--- src/rtl/combine_frame_ctrl.sv ---
`timescale 1ns/1ps
// ---------------------------------------------------------------------------
// combine_frame_ctrl
//
// Frame-level sequencer between the sub-FFT output lanes and the 4-lane
// serialising combiner. It spots frame starts, applies frame decimation,
// produces the combiner write strobe/address, registers the four lanes in
// step with that strobe, and protects the combiner's 4*FFT_POINT output
// window by refusing frames that arrive while the previous one is still
// being captured or drained. A broken frame (missing beat or a stray
// start-of-packet) aborts the capture and resets the combiner.
//
// Optional build macro: FRAME_TAG_EN
//   When defined, lane_out0 on the first beat of every accepted frame
//   carries frame_cnt[15:0] (the post-increment value) instead of lane_in0.
//   FCNT_W must be at least 16 in that build.
//
// Ports:
//   clk, rst            clock; synchronous active-high reset
//   enable              arms frame acceptance
//   decim[7:0]          frames skipped between accepted frames
//   clr_status          pulse clearing drop_cnt, overrun, gap_err
//   in_valid, in_sop    upstream beat valid / first sample of a frame
//   lane_in0..3[15:0]   upstream lane samples
//   en_sync_out         combiner write strobe
//   cnt_sync_out        combiner write address
//   lane_out0..3[15:0]  registered lanes aligned with en_sync_out
//   comb_rst            combiner reset (rst or internal abort pulse)
//   busy                high while capturing or draining
//   frame_start         one-cycle pulse with the first accepted beat
//   frame_cnt           accepted frames (wrapping)
//   drop_cnt            frames refused while busy (saturating)
//   overrun, gap_err    sticky status flags
// ---------------------------------------------------------------------------
module combine_frame_ctrl #(
    parameter int FFT_POINT = 512,
    parameter int ADDR_W    = 9,
    parameter int GUARD     = 2,
    parameter int FCNT_W    = 32
) (
    input  logic              clk,
    input  logic              rst,
    input  logic              enable,
    input  logic [7:0]        decim,
    input  logic              clr_status,
    input  logic              in_valid,
    input  logic              in_sop,
    input  logic [15:0]       lane_in0,
    input  logic [15:0]       lane_in1,
    input  logic [15:0]       lane_in2,
    input  logic [15:0]       lane_in3,
    output logic              en_sync_out,
    output logic [ADDR_W-1:0] cnt_sync_out,
    output logic [15:0]       lane_out0,
    output logic [15:0]       lane_out1,
    output logic [15:0]       lane_out2,
    output logic [15:0]       lane_out3,
    output logic              comb_rst,
    output logic              busy,
    output logic              frame_start,
    output logic [FCNT_W-1:0] frame_cnt,
    output logic [15:0]       drop_cnt,
    output logic              overrun,
    output logic              gap_err
);

    // The busy window spans 4*FFT_POINT+GUARD cycles, counted 1-based from
    // the first cycle after the accepted start beat.
    localparam int WIN_LAST = 4 * FFT_POINT + GUARD;
    localparam int WIN_W    = $clog2(WIN_LAST + 1);
    localparam logic [ADDR_W-1:0] LAST_ADDR = ADDR_W'(FFT_POINT - 1);
    localparam logic [WIN_W-1:0]  WIN_END   = WIN_W'(WIN_LAST);

    typedef enum logic [1:0] {
        IDLE,
        WAIT_SOP,
        CAPTURE,
        DRAIN
    } state_t;

    state_t            state;
    state_t            state_nx;
    logic [7:0]        skip_cnt;
    logic [7:0]        skip_nx;
    logic [WIN_W-1:0]  win_cnt;
    logic              sop;
    logic              accept;
    logic              beat;
    logic              abort;
    logic              drop;
    logic              abort_q;
    logic [FCNT_W-1:0] frame_cnt_inc;

    assign sop           = in_valid & in_sop;
    assign frame_cnt_inc = frame_cnt + FCNT_W'(1);
    assign busy          = (state == CAPTURE) || (state == DRAIN);
    assign comb_rst      = rst | abort_q;

    // State register of the frame sequencer.
    always_ff @(posedge clk) begin
        if (rst) begin
            state <= IDLE;
        end else begin
            state <= state_nx;
        end
    end

    // Next-state and per-beat decisions. accept marks the start beat of an
    // accepted frame, beat marks every later good beat, abort marks a broken
    // frame and drop marks a start beat that had to be refused. A stray sop
    // during capture both breaks the current frame and counts as a refused
    // frame. A skip count left above a freshly lowered decim is treated as
    // "due", so the frame is taken rather than waiting for a wrap.
    always_comb begin
        state_nx = state;
        skip_nx  = skip_cnt;
        accept   = 1'b0;
        beat     = 1'b0;
        abort    = 1'b0;
        drop     = 1'b0;
        case (state)
            IDLE: begin
                if (enable) begin
                    state_nx = WAIT_SOP;
                end
            end
            WAIT_SOP: begin
                if (!enable) begin
                    state_nx = IDLE;
                end else if (sop) begin
                    if (skip_cnt >= decim) begin
                        accept   = 1'b1;
                        skip_nx  = 8'd0;
                        state_nx = CAPTURE;
                    end else begin
                        skip_nx = skip_cnt + 8'd1;
                    end
                end
            end
            CAPTURE: begin
                if (in_valid && !in_sop) begin
                    beat = 1'b1;
                    if (cnt_sync_out + ADDR_W'(1) == LAST_ADDR) begin
                        state_nx = DRAIN;
                    end
                end else begin
                    abort    = 1'b1;
                    drop     = sop;
                    state_nx = WAIT_SOP;
                end
            end
            DRAIN: begin
                drop = sop;
                if (win_cnt == WIN_END) begin
                    state_nx = enable ? WAIT_SOP : IDLE;
                end
            end
            default: begin
                state_nx = IDLE;
            end
        endcase
    end

    // Window counter: starts at 1 on the first busy cycle and advances every
    // busy cycle, so it doubles as the index of the current busy cycle. It
    // returns to 0 whenever the sequencer leaves the busy states.
    always_ff @(posedge clk) begin
        if (rst) begin
            win_cnt <= '0;
        end else if (accept) begin
            win_cnt <= WIN_W'(1);
        end else if ((state == CAPTURE && !abort) ||
                     (state == DRAIN && state_nx == DRAIN)) begin
            win_cnt <= win_cnt + WIN_W'(1);
        end else begin
            win_cnt <= '0;
        end
    end

    // Write strobe, write address, frame bookkeeping and the abort pulse
    // that feeds comb_rst. All of these appear one cycle after the input
    // beat they belong to. The address restarts at 0 on an abort so the
    // combiner never sees a stale partial address after its reset.
    always_ff @(posedge clk) begin
        if (rst) begin
            en_sync_out  <= 1'b0;
            cnt_sync_out <= '0;
            frame_start  <= 1'b0;
            frame_cnt    <= '0;
            abort_q      <= 1'b0;
            skip_cnt     <= 8'd0;
        end else begin
            en_sync_out <= accept | beat;
            frame_start <= accept;
            abort_q     <= abort;
            skip_cnt    <= skip_nx;
            if (accept) begin
                cnt_sync_out <= '0;
                frame_cnt    <= frame_cnt_inc;
            end else if (beat) begin
                cnt_sync_out <= cnt_sync_out + ADDR_W'(1);
            end else if (abort) begin
                cnt_sync_out <= '0;
            end
        end
    end

    // Lane pipeline: a plain one-cycle delay so the lanes line up with the
    // strobe. With frame tagging enabled the first beat of an accepted frame
    // replaces lane 0 with the new frame number.
    always_ff @(posedge clk) begin
        if (rst) begin
            lane_out0 <= 16'd0;
            lane_out1 <= 16'd0;
            lane_out2 <= 16'd0;
            lane_out3 <= 16'd0;
        end else begin
`ifdef FRAME_TAG_EN
            lane_out0 <= accept ? frame_cnt_inc[15:0] : lane_in0;
`else
            lane_out0 <= lane_in0;
`endif
            lane_out1 <= lane_in1;
            lane_out2 <= lane_in2;
            lane_out3 <= lane_in3;
        end
    end

    // Status: a refused frame or a broken frame always wins over a
    // coincident clear, so a clear can never hide the event that arrived
    // with it.
    always_ff @(posedge clk) begin
        if (rst) begin
            drop_cnt <= 16'd0;
            overrun  <= 1'b0;
            gap_err  <= 1'b0;
        end else begin
            if (drop) begin
                overrun <= 1'b1;
                if (clr_status) begin
                    drop_cnt <= 16'd1;
                end else if (drop_cnt != 16'hFFFF) begin
                    drop_cnt <= drop_cnt + 16'd1;
                end
            end else if (clr_status) begin
                drop_cnt <= 16'd0;
                overrun  <= 1'b0;
            end
            if (abort) begin
                gap_err <= 1'b1;
            end else if (clr_status) begin
                gap_err <= 1'b0;
            end
        end
    end

endmodule
--- config.mk ---
export PLATFORM = asap7
export DESIGN_NAME = combine_frame_ctrl
export DESIGN_NICKNAME = d
export VERILOG_FILES = /design/src/rtl/combine_frame_ctrl.sv
export SDC_FILE = /design/constraint.sdc
export NUM_CORES = 1
export LEC_CHECK = 0
export ABC_AREA = 1
export BUFFER_PORTS_ARGS = -buffer_cell BUFx4_ASAP7_75t_R
export CAP_MARGIN = 30
export CORE_ASPECT_RATIO = 2
export CORE_MARGIN = 0.75
export CORE_UTILIZATION = 47
export CORNER = WC
export DETAILED_ROUTE_END_ITERATION = 7
export PLACE_DENSITY = 0.73
export SLEW_MARGIN = 15
export SYNTH_ARGS = -nofsm -noshare
export SYNTH_HDL_FRONTEND = slang
export SYNTH_SLANG_ARGS = --single-unit
--- constraint.sdc ---
# times in ps, capacitances in fF
create_clock -name clk -period 561 [get_ports clk]
set_input_delay 56.1 -clock clk [delete_from_list [all_inputs] [get_ports clk]]
set_output_delay 56.1 -clock clk [all_outputs]
set_load 2 [all_outputs]
==> results of run 1 <==
-- final cells by class --
type	instances	area share
Clock buffer	28	0.0379
Sequential cell	148	0.306
Tap cell	152	0.0315
Multi-Input combinational cell	470	0.346
Clock inverter	4	0.00228
Timing Repair Buffer	346	0.223
Inverter	164	0.0534
-- cells in the final DEF (no fill, tap or decap), drive strengths merged --
cell    count
AND2       97
INV       168
OAI22       2
OAI21      15
NOR3        8
AO21       25
AND3       40
AOI22       4
MAJ         1
OR3        12
AOI21      45
AOI211      4
NAND3       5
XNOR2       3
AND4       15
NOR2       72
AO22        2
NAND2      72
DFFHQN    148
BUF       374
XOR2       29
OA21       16
OR4         1
AO32        2
-- synth_stat cells, types with 8 or more instances --
cell type	instances
BUFx2	17
OA21x2	16
NAND2x1	60
AND2x2	96
OAI21x1	15
OR3x1	12
AOI21x1	45
DFFHQNx1	148
INVx1	150
AO21x1	25
NOR3x1	8
XOR2x2	29
AND3x1	39
NAND2x2	12
INVx2	9
AND4x1	15
NOR2x1	69
-- kinds of logic after synthesis --
kind of cell               Yosys count
DFF                                148
AOI/OAI and AO/OA                  115
adders and majority gates            1
buffers and inverters              190
and+or+nand+nor                    322
xor gates and xnor gates            32
-- metal layers --
metal  wire length [µm]  share of wire  global-route usage
M3                 1360           0.58               0.267
M2                  698           0.30               0.188
M4                  177          0.076              0.0331
M5                   99          0.042              0.0348
M6                    0              0                   0
M7                    0              0                   0
-- report_power, final --
part / internal, mW / switching (mW) / leakage (nW) / total [mW]
registers: 0.250 / 0.00189 / 395 / 0.252
clock network: 0.155 / 0.0931 / 114 / 0.249
logic: 0.0350 / 0.0220 / 1530 / 0.0586
total: 0.440 / 0.117 / 2040 / 0.559
-- registers in the layout (all words and copies together) (netlist names), 2 cells and up --
name / cells
frame_cnt: 32
lane_out2: 16
lane_out3: 16
cnt_sync_out: 9
win_cnt: 12
drop_cnt: 16
lane_out0: 16
state: 2
lane_out1: 16
skip_cnt: 8
-- tightest hold or removal path, stage by stage --
cell	delay (ps)
BUFx4	28
NAND2x1	18
NAND2x1	25
NOR2x1	22
-- how the worst max path moves through the flow --
stage | cells after the start | endpoint | slack [ps] | startpoint
final | 10 | frame_cnt[10] | 48 | state[0]
after global routing | 11 | frame_cnt[10] | 34 | skip_cnt[6]
after CTS | 10 | frame_cnt[10] | 53 | state[0]
after detailed placement | 10 | frame_cnt[7] | 56 | state[0]
after global placement | 10 | frame_cnt[7] | 66 | state[0]
after floorplan | 9 | frame_cnt[22] | 118 | frame_cnt[3]
-- through the flow --
step           hold slack [ps]  worst slack, ps  instances
2_1_floorplan             67.0              118        808
3_3_place_gp              90.8             65.6       1149
3_5_place_dp              93.2             55.5       1149
4_1_cts                 0.0371             52.6       1307
5_1_grt                  0.667             34.0       1312
6_report                  7.12             48.2       1312
==> metrics.yaml, run 1 <==
pwr:
  peakVddDrop_v: 0.00331
  finalPower_uw: 559
  powerDensity_mw_per_mm2: 3970
  p_leak_nw: 2040
hold_path:
  hold_path_depth: 4
  holdPathEnd: "abort_q"
  worstHoldStart: "in_valid"
  hp-class: "in2reg"
floorplan:
  design.portCount: 205
  fp.dieW_um: 11.9
  rows: 76
  die_area_um2: 266
  start_util: 0.478
  fp.dieH_um: 22.3
  core-area_um2: 213
logic_synthesis:
  ys.flop_type: "DFFHQNx1"
  netlist.area_leader.share: 0.424
  avgSynthCellArea_um2: 0.126
  ys_seq_area_frac: 0.424
  syn-cell-area_um2: 102
  synth-simple-area-share: 0.300
  synth_nets: 886
  synth.distinct_cells: 36
  synthAdderAreaFrac: 0.00129
  synth-compound-area-share: 0.127
  synth-xor-area-share: 0.0504
  yosys.area.top_type: "DFFHQNx1"
  ys_top_cells_by_area: "DFFHQNx1, AND2x2, INVx1, NOR2x1, AOI21x1"
  syn_inst: 808
  synth_comb_area_leader: "simple AND/OR/NAND/NOR gates"
  synth.ff_latch_count: 148
  ys_warn_count: 1
  async_reset_ff_frac: 0
finish:
  nets: 1225
  fin_util: 0.662
  multi_input_area_um2: 48.7
  area_growth_pct: 38.5
  postLayoutCellArea_um2: 141
  drive_gt1_frac: 0.479
  n_antenna_cell: 0
  seq_area_um2: 43.2
  fillers: 1043
route:
  dr.pass1.iters: 4
  wirelength_um: 2330
  ant_nets: 0
  drt_iter0_drc: 96
  drcViolationCount: 0
  wl_per_cell_um: 1.78
  vias: 7526
  viasPerCell: 5.74
sta:
  setup-violations-final: 0
  drv_slew: 0
  fin_crit_sh: 0.914
  max_freq_ghz: 1.95
  fin_tns_setup_ps: 0
  hold_viol_final: 0
  rsz0062_at_grt: "no"
  tightest_slew_ps: 219
  relSlewSlack: 0.314
  skew_ps: 9.54
  finalCriticalPeriod_ps: 513
critical_path:
  worstReg2RegEnd: "frame_cnt[10]"
  slowest_delay_ps: 98
  critPathMaxFanout: 22
  crit_type: "reg2reg"
  r2r_cells: 10
  cp_slowest_cell: "DFFHQNx1"
  path_common_cell: "AND2x2"
  worstSetupStartpointType: "flip-flop"
  worst-path-buf-inv: 4
  crit_chain: "INVx2 > AND3x1 > AND2x2 > INVx1 > AOI21x1 > BUFx6f > BUFx3 > NOR2x1 > AO21x1 > AND2x2"
  r2r_start: "state[0]"
  cp.required_ps: 676
  critPathTopFamily: "simple AND/OR/NAND/NOR gates"
  cp-end-kind: "flip-flop"
  ff2ff_setup_slack_ps: 48
  critPathArrivalTime_ps: 628
cts:
  cts_num_sinks: 148
  cts-htree-levels: 4
  cts.clk_slew.worst_paths_ps: 23
  cts_setup_buffers: 0
  numCtsBuffers: 17
  clk_root_buffer_cell: "BUFx4"
  clock_latency_ps: 125
  cts_resized: 0
  clockBufferDepth: 2
  cts_tree: "done"
  postCtsHoldBufs: 126
placed_design:
  dpl.hpwl_um: 1670
  gp_congestion: 0.542
  place_area_um2: 126
  io_buffers: 204
global_route:
  grt_pass1_vias: 7649
  grt_pass1_wl_um: 3670
  grtUsageTotal: 0.110
  overflow: 0
  grt_max_degree: 41
flow_run:
  maxCapViolCount: 0
outcome:
  status: "finished, final reports clean"
(Power assumes the default switching activity.)
==> run 2: changes to the inputs <==
Settings changed: RECOVER_POWER from default to 100.
==> metrics.yaml, run 2 (synthesis gave the netlist of run 1 again) <==
outcome:
  status: "complete, but fails checks"
  violations: "max-slew violations"
pwr:
  powerDensity_mw_per_mm2: 4000  # +0.63%
  p_switching_uw: 117  # -0.25%
  peakVddDrop_v: 0.00331  # about the same
  p_comb_frac: 0.104  # about the same
  intPower_uw: 440  # about the same
  clkPwrFrac: 0.445  # about the same
  finalPower_uw: 559  # about the same
  p_leak_nw: 2010  # -1.4%
  p_sw_frac: 0.209  # -0.000439
  seqPwrFrac: 0.451  # about the same
route:
  drcViolationCount: 0  # unchanged
  wl_m4_um: 182  # +2.8%
  vias: 7567  # +0.54%
  m2_length_um: 699  # +0.14%
  route.m3.wl_um: 1350  # -0.22%
  dr.pass1.iters: 3  # -1
  drt_iter0_drc: 96  # unchanged
  wl_per_cell_um: 1.78  # about the same
  viasPerCell: 5.77  # +0.54%
  ant_nets: 0  # unchanged
  wirelength_um: 2330  # about the same
finish:
  final_cell_mix: "BUFx4, INVx1, DFFHQNx1, BUFx2, AND2x2"
  largest_reg_flops: 32  # unchanged
  final_cells: 1312  # unchanged
  postLayoutCellArea_um2: 140  # -0.66%
  fin_util: 0.658  # -0.00439
  nets: 1225  # unchanged
  drive_gt1_frac: 0.461  # -0.0181
  n_antenna_cell: 0  # unchanged
  top_register: "frame_cnt"
  final_common_cell: "BUFx4"
  area_growth_pct: 37.6
  fillers: 1057  # +1.3%
sta:
  skew_ps: 9.67  # +0.125 ps
  finalCriticalPeriod_ps: 518  # +5.36 ps
  rsz0062_at_grt: "no"
  relSlewSlack: -0.0502  # -0.364
  fin_crit_sh: 0.924  # +0.00955
  setup-violations-final: 0  # unchanged
  tightest_slew_ps: 336  # +117 ps
  fin_tns_setup_ps: 0  # unchanged
  drv_slew: 30  # +30
  hold_viol_final: 0  # unchanged
  max_freq_ghz: 1.93  # -1.0%
critical_path:
  crit_type: "reg2reg"
  ff2ff_setup_slack_ps: 43  # -5 ps
  worstSetupStartpointType: "flip-flop"
  critPathMaxFanout: 22  # unchanged
  critPathArrivalTime_ps: 633  # +5 ps
  cp.required_ps: 676  # about the same
  cp-end-kind: "flip-flop"
cts:
  clock_latency_ps: 126  # about the same
  clk_root_buffer_cell: "BUFx4"
  cts_num_sinks: 148  # unchanged
  numCtsBuffers: 17  # unchanged
  cts_tree: "done"
  cts.clk_slew.worst_paths_ps: 23  # about the same
  clockBufferDepth: 2  # unchanged
  cts-htree-levels: 4  # unchanged
placed_design:
  place_area_um2: 126  # unchanged
  dp_cells: 1149  # unchanged
  gp_congestion: 0.542  # unchanged
  dpl.hpwl_um: 1670  # unchanged
  io_buffers: 204  # unchanged
hold_path:
  hp-class: "in2reg"
global_route:
  grtUsageTotal: 0.110  # unchanged
  overflow: 0  # unchanged
  grt_pass1_wl_um: 3670  # unchanged
  grt_max_degree: 41  # unchanged
  grt_pass1_vias: 7649  # unchanged
floorplan:
  die_area_um2: 266  # unchanged
  design.portCount: 205  # unchanged
  core-area_um2: 213  # unchanged
  fp.dieH_um: 22.3  # unchanged
  rows: 76  # unchanged
  start_util: 0.478  # unchanged
  fp.dieW_um: 11.9  # unchanged
flow_run:
  maxCapViolCount: 0  # unchanged
[run 2: cell count changes in the layout (fill, tap and decap cells not counted), moves of 2 or more]
| cell | change |
|---|---|
| INVx1 | +13 |
| INVx2 | -8 |
| NAND2x1 | +6 |
| NAND2x2 | -6 |
| BUFx2 | +3 |
| INVx3 | -3 |
| BUFx3 | -2 |
| INVx4 | -2 |
[run 2: cell type report]
cell class / instances / area [µm²] / share of cell area
Multi-Input combinational cell: 470 / 48.1 / 0.344
Sequential cell: 148 / 43.2 / 0.308
Timing Repair Buffer: 346 / 31.4 / 0.224
Inverter: 164 / 7.23 / 0.0517
Clock buffer: 28 / 5.34 / 0.0381
Tap cell: 152 / 4.43 / 0.0317
Clock inverter: 4 / 0.321 / 0.00229
[run 2: stage by stage]
| stage | hold WS (ps) | worst slack, ps |
|---|---|---|
| CTS | 0.0371 | 52.6 |
| global placement | 90.8 | 65.6 |
| detailed placement | 93.2 | 55.5 |
| floorplan | 67.0 | 118 |
| global route | 0.519 | 27.2 |
| finish | 6.49 | 42.9 |
[run 2: power by group through the flow]
| stage | sequential (mW) | clock (mW) | combinational (mW) |
|---|---|---|---|
| after floorplan | 0.260 | 0 | 0.0219 |
| after global placement | 0.260 | 0 | 0.0451 |
| after detailed placement | 0.260 | 0 | 0.0454 |
| after CTS | 0.252 | 0.251 | 0.0574 |
| after global routing | 0.252 | 0.259 | 0.0607 |
| final | 0.252 | 0.249 | 0.0584 |
[run 2: what timing repair did]
| action | CTS | global route |
|---|---|---|
| endpoints found under the hold margin | 74 | 5 |
| hold buffers | 126 | 5 |
| resized for setup | 0 | 0 |
| setup buffers | 0 | 0 |
[run 2: final timing paths]
kind                                    start       endpoint  depth (start not counted)
worst min-delay path                 in_valid        abort_q                          4
worst min register to register  frame_cnt[14]  frame_cnt[14]                          1
worst max register to register       state[0]  frame_cnt[10]                         10
worst max-delay path                 state[0]  frame_cnt[10]                         10
[run 2: routing by layer]
metal  track usage  vias to the layer above  part of all wire
M3           0.267                      359              0.58
M1               -                     3151                 -
M7               0                        -                 0
M5          0.0348                        0             0.042
M4          0.0331                      112             0.078
M6               0                        0                 0
M2           0.188                     3945              0.30
[run 2: critical path, stage by stage, from the launching register on]
cell      delay (ps)
DFFHQNx1          94
INVx1             36
AND3x1            60
AND2x2            55
INVx1             23
AOI21x1           38
BUFx6f            52
BUFx3             55
NOR2x1            21
AO21x1            37
AND2x2            29
==> run 3: changes to the inputs <==
Settings changed: ABC_AREA 1 to 0, CELL_PAD_IN_SITES_DETAIL_PLACEMENT from default to 1, CELL_PAD_IN_SITES_GLOBAL_PLACEMENT from default to 1, CORE_UTILIZATION 47 to 41, PLACE_DENSITY 0.73 to default, PLACE_DENSITY_LB_ADDON from default to 0.1.
==> metrics.yaml, run 3 <==
finish:
  final_common_cell: "BUFx4"
  n_antenna_cell: 0  # unchanged
  nets: 1119  # -8.7%
  final_cell_mix: "BUFx4, BUFx2, DFFHQNx1, INVx1, AND2x2"
  final_cells: 1208  # -7.9%
  area_growth_pct: 44.4
  top_register: "frame_cnt"
  drive_gt1_frac: 0.545  # +0.0834
  largest_reg_flops: 32  # unchanged
route:
  drcViolationCount: 0  # unchanged
  wl_m4_um: 186  # +2.2%
  m2_length_um: 809  # +16%
  wirelength_um: 2330  # -0.13%
  drt_iter0_drc: 107  # +11%
  dr.pass1.iters: 3  # unchanged
  viasPerCell: 5.85  # +1.5%
  route.m3.wl_um: 1270  # -6.6%
  ant_nets: 0  # unchanged
  vias: 7070  # -6.6%
  wl_per_cell_um: 1.93  # +8.5%
floorplan:
  die_area_um2: 269  # +1.1%
  start_util: 0.415  # -0.0634
  fp.dieH_um: 22.4  # +0.59%
  core-area_um2: 217  # +1.8%
  design.portCount: 205  # unchanged
  fp.dieW_um: 12.0  # +0.55%
  rows: 77  # +1.3%
cts:
  clk_root_buffer_cell: "BUFx4"
  cts_resized: 0  # unchanged
  cts_tree: "done"
  cts_num_sinks: 148  # unchanged
  cts-htree-levels: 4  # unchanged
  numCtsBuffers: 17  # unchanged
  clockBufferDepth: 2  # unchanged
  cts.clk_slew.worst_paths_ps: 23  # about the same
  clock_latency_ps: 126  # about the same
pwr:
  peakVddDrop_v: 0.00299  # -9.7%
  powerDensity_mw_per_mm2: 4330  # +8.4%
  p_leak_nw: 1930  # -4.0%
  seqPwrFrac: 0.449  # -0.002
  intPower_uw: 441  # +0.11%
  p_sw_frac: 0.212  # +0.00332
  p_switching_uw: 119  # +2.1%
  clkPwrFrac: 0.451  # +0.006
  p_comb_frac: 0.100  # -0.004
sta:
  rsz0062_at_grt: "no"
  drv_slew: 39  # +30%
  max_freq_ghz: 1.85  # -4.3%
  fin_tns_setup_ps: 0  # unchanged
  fin_crit_sh: 0.965  # +0.0415
  holdWs_ps: 13.2  # +6.68 ps
  skew_ps: 9.09  # -0.575 ps
  tightest_slew_ps: 380  # +43.5 ps
  hold_viol_final: 0  # unchanged
  finalCriticalPeriod_ps: 541  # +23.3 ps
  setup-violations-final: 0  # unchanged
  relSlewSlack: -0.186  # -0.136
global_route:
  grtUsageTotal: 0.108  # -0.00135
  grt_pass1_vias: 7532  # -1.5%
  grt_max_degree: 51  # +24%
  overflow: 0  # unchanged
  grt_pass1_wl_um: 3710  # +1.1%
logic_synthesis:
  yosys.area.top_type: "DFFHQNx1"
  netlist.area_leader.share: 0.480  # +0.0559
  synthTopCellsByCount: "DFFHQNx1, INVx1, AND2x2"
  synth_nets: 771  # -13%
  ys_top_cells_by_area: "DFFHQNx1, AND2x2, INVx1, AND3x1, OAI21x1"
  syn-cell-area_um2: 89.9  # -12%
  synth.ff_latch_count: 148  # unchanged
  ys_seq_area_frac: 0.480  # +0.0559
  ys_warn_count: 1  # unchanged
  post-synth-top-count-cell: "DFFHQNx1"
  avgSynthCellArea_um2: 0.130  # +3.0%
  syn_inst: 693  # -14%
  async_reset_ff_frac: 0  # unchanged
  ys.flop_type: "DFFHQNx1"
  synth.distinct_cells: 35  # -2.8%
critical_path:
  cp.required_ps: 661  # -15 ps
  cp-end-kind: "flip-flop"
  cp_slowest_cell: "OR5x1"
  path_common_cell: "OR5x1"
  crit_type: "reg2reg"
  slowest_delay_ps: 118  # +24 ps
  critPathMaxFanout: 8  # -64%
  critPathArrivalTime_ps: 641  # +8 ps
  crit_chain: "OR5x1 > OR3x1 > OR3x2 > OR5x1 > OAI21x1 > AND3x2"
  worstSetupStartpointType: "flip-flop"
flow_run:
  maxCapViolCount: 0  # unchanged
placed_design:
  io_buffers: 204  # unchanged
  dpl.hpwl_um: 1630  # -2.1%
  dp_cells: 1042  # -9.3%
  gp_congestion: 0.519  # -4.1%
outcome:
  violations: "max-slew violations"
  status: "complete, but fails checks"
hold_path:
  hp-class: "in2reg"
-- run 3: metrics by stage --
step            util  cell area, µm²  setup WS (ps)  total power [mW]
2_1_floorplan      -            89.9           43.3             0.279
3_3_place_gp   0.528             114           33.5             0.302
3_5_place_dp   0.528             114           26.0             0.303
4_1_cts        0.599             130           24.8             0.564
5_1_grt        0.599             130           8.74             0.577
6_report       0.599             130           19.6             0.562
-- run 3: kinds of logic (layout without fill, tap and decap cells) --
| group | Yosys count | after routing | synth area share |
|---|---|---|---|
| adders and majority gates | 1 | 1 | 0.00146 |
| AOI/OAI and AO/OA | 73 | 73 | 0.0941 |
| xor gates and xnor gates | 24 | 24 | 0.0430 |
| DFF | 148 | 148 | 0.480 |
| and+or+nand+nor | 281 | 281 | 0.288 |
| buffers and inverters | 166 | 527 | 0.0936 |
-- run 3: worst paths after layout --
kind / cells past startpoint / endpoint / from / slack [ps]
worst max-delay path: 6 / frame_cnt[24] / frame_cnt[4] / 20
worst min-delay path: 3 / frame_start / rst / 13
worst max register to register: 6 / frame_cnt[24] / frame_cnt[4] / 20
worst min register to register: 2 / overrun / overrun / 99
-- run 3: cell type report --
class                      instances  area (µm²)
clock inverter                     7       0.612
timing repair buffer             359        32.1
tap                              154        4.49
multi-input combinational        379        38.3
clock buffer                      25        5.21
inverter                         136        5.95
sequential                       148        43.2
fill                            1657        86.9
-- run 3: power groups by stage --
stage / registers [mW] / clock network [mW] / logic [mW]
6_report: 0.252 / 0.254 / 0.0561
5_1_grt: 0.252 / 0.266 / 0.0586
4_1_cts: 0.252 / 0.257 / 0.0554
3_5_place_dp: 0.260 / 0 / 0.0428
3_3_place_gp: 0.260 / 0 / 0.0422
2_1_floorplan: 0.260 / 0 / 0.0189
-- run 3: what timing repair did --
item                                   4_1_cts  5_1_grt
endpoints found under the hold margin       70        1
setup buffers                                0        0
hold buffers                               133        1
-- run 3: critical path, delay by kind of cell (launching register included) --
| kind | cells | cell delay [ps] |
|---|---|---|
| and+or+nand+nor | 5 | 391 |
| DFF | 1 | 94 |
| AOI/OAI and AO/OA | 1 | 29 |
-- run 3: layer usage --
metal | part of all wire | global-route usage
M7 | 0 | 0
M6 | 0 | 0
M5 | 0.029 | 0.0290
M4 | 0.080 | 0.0372
M3 | 0.54 | 0.249
M2 | 0.35 | 0.206
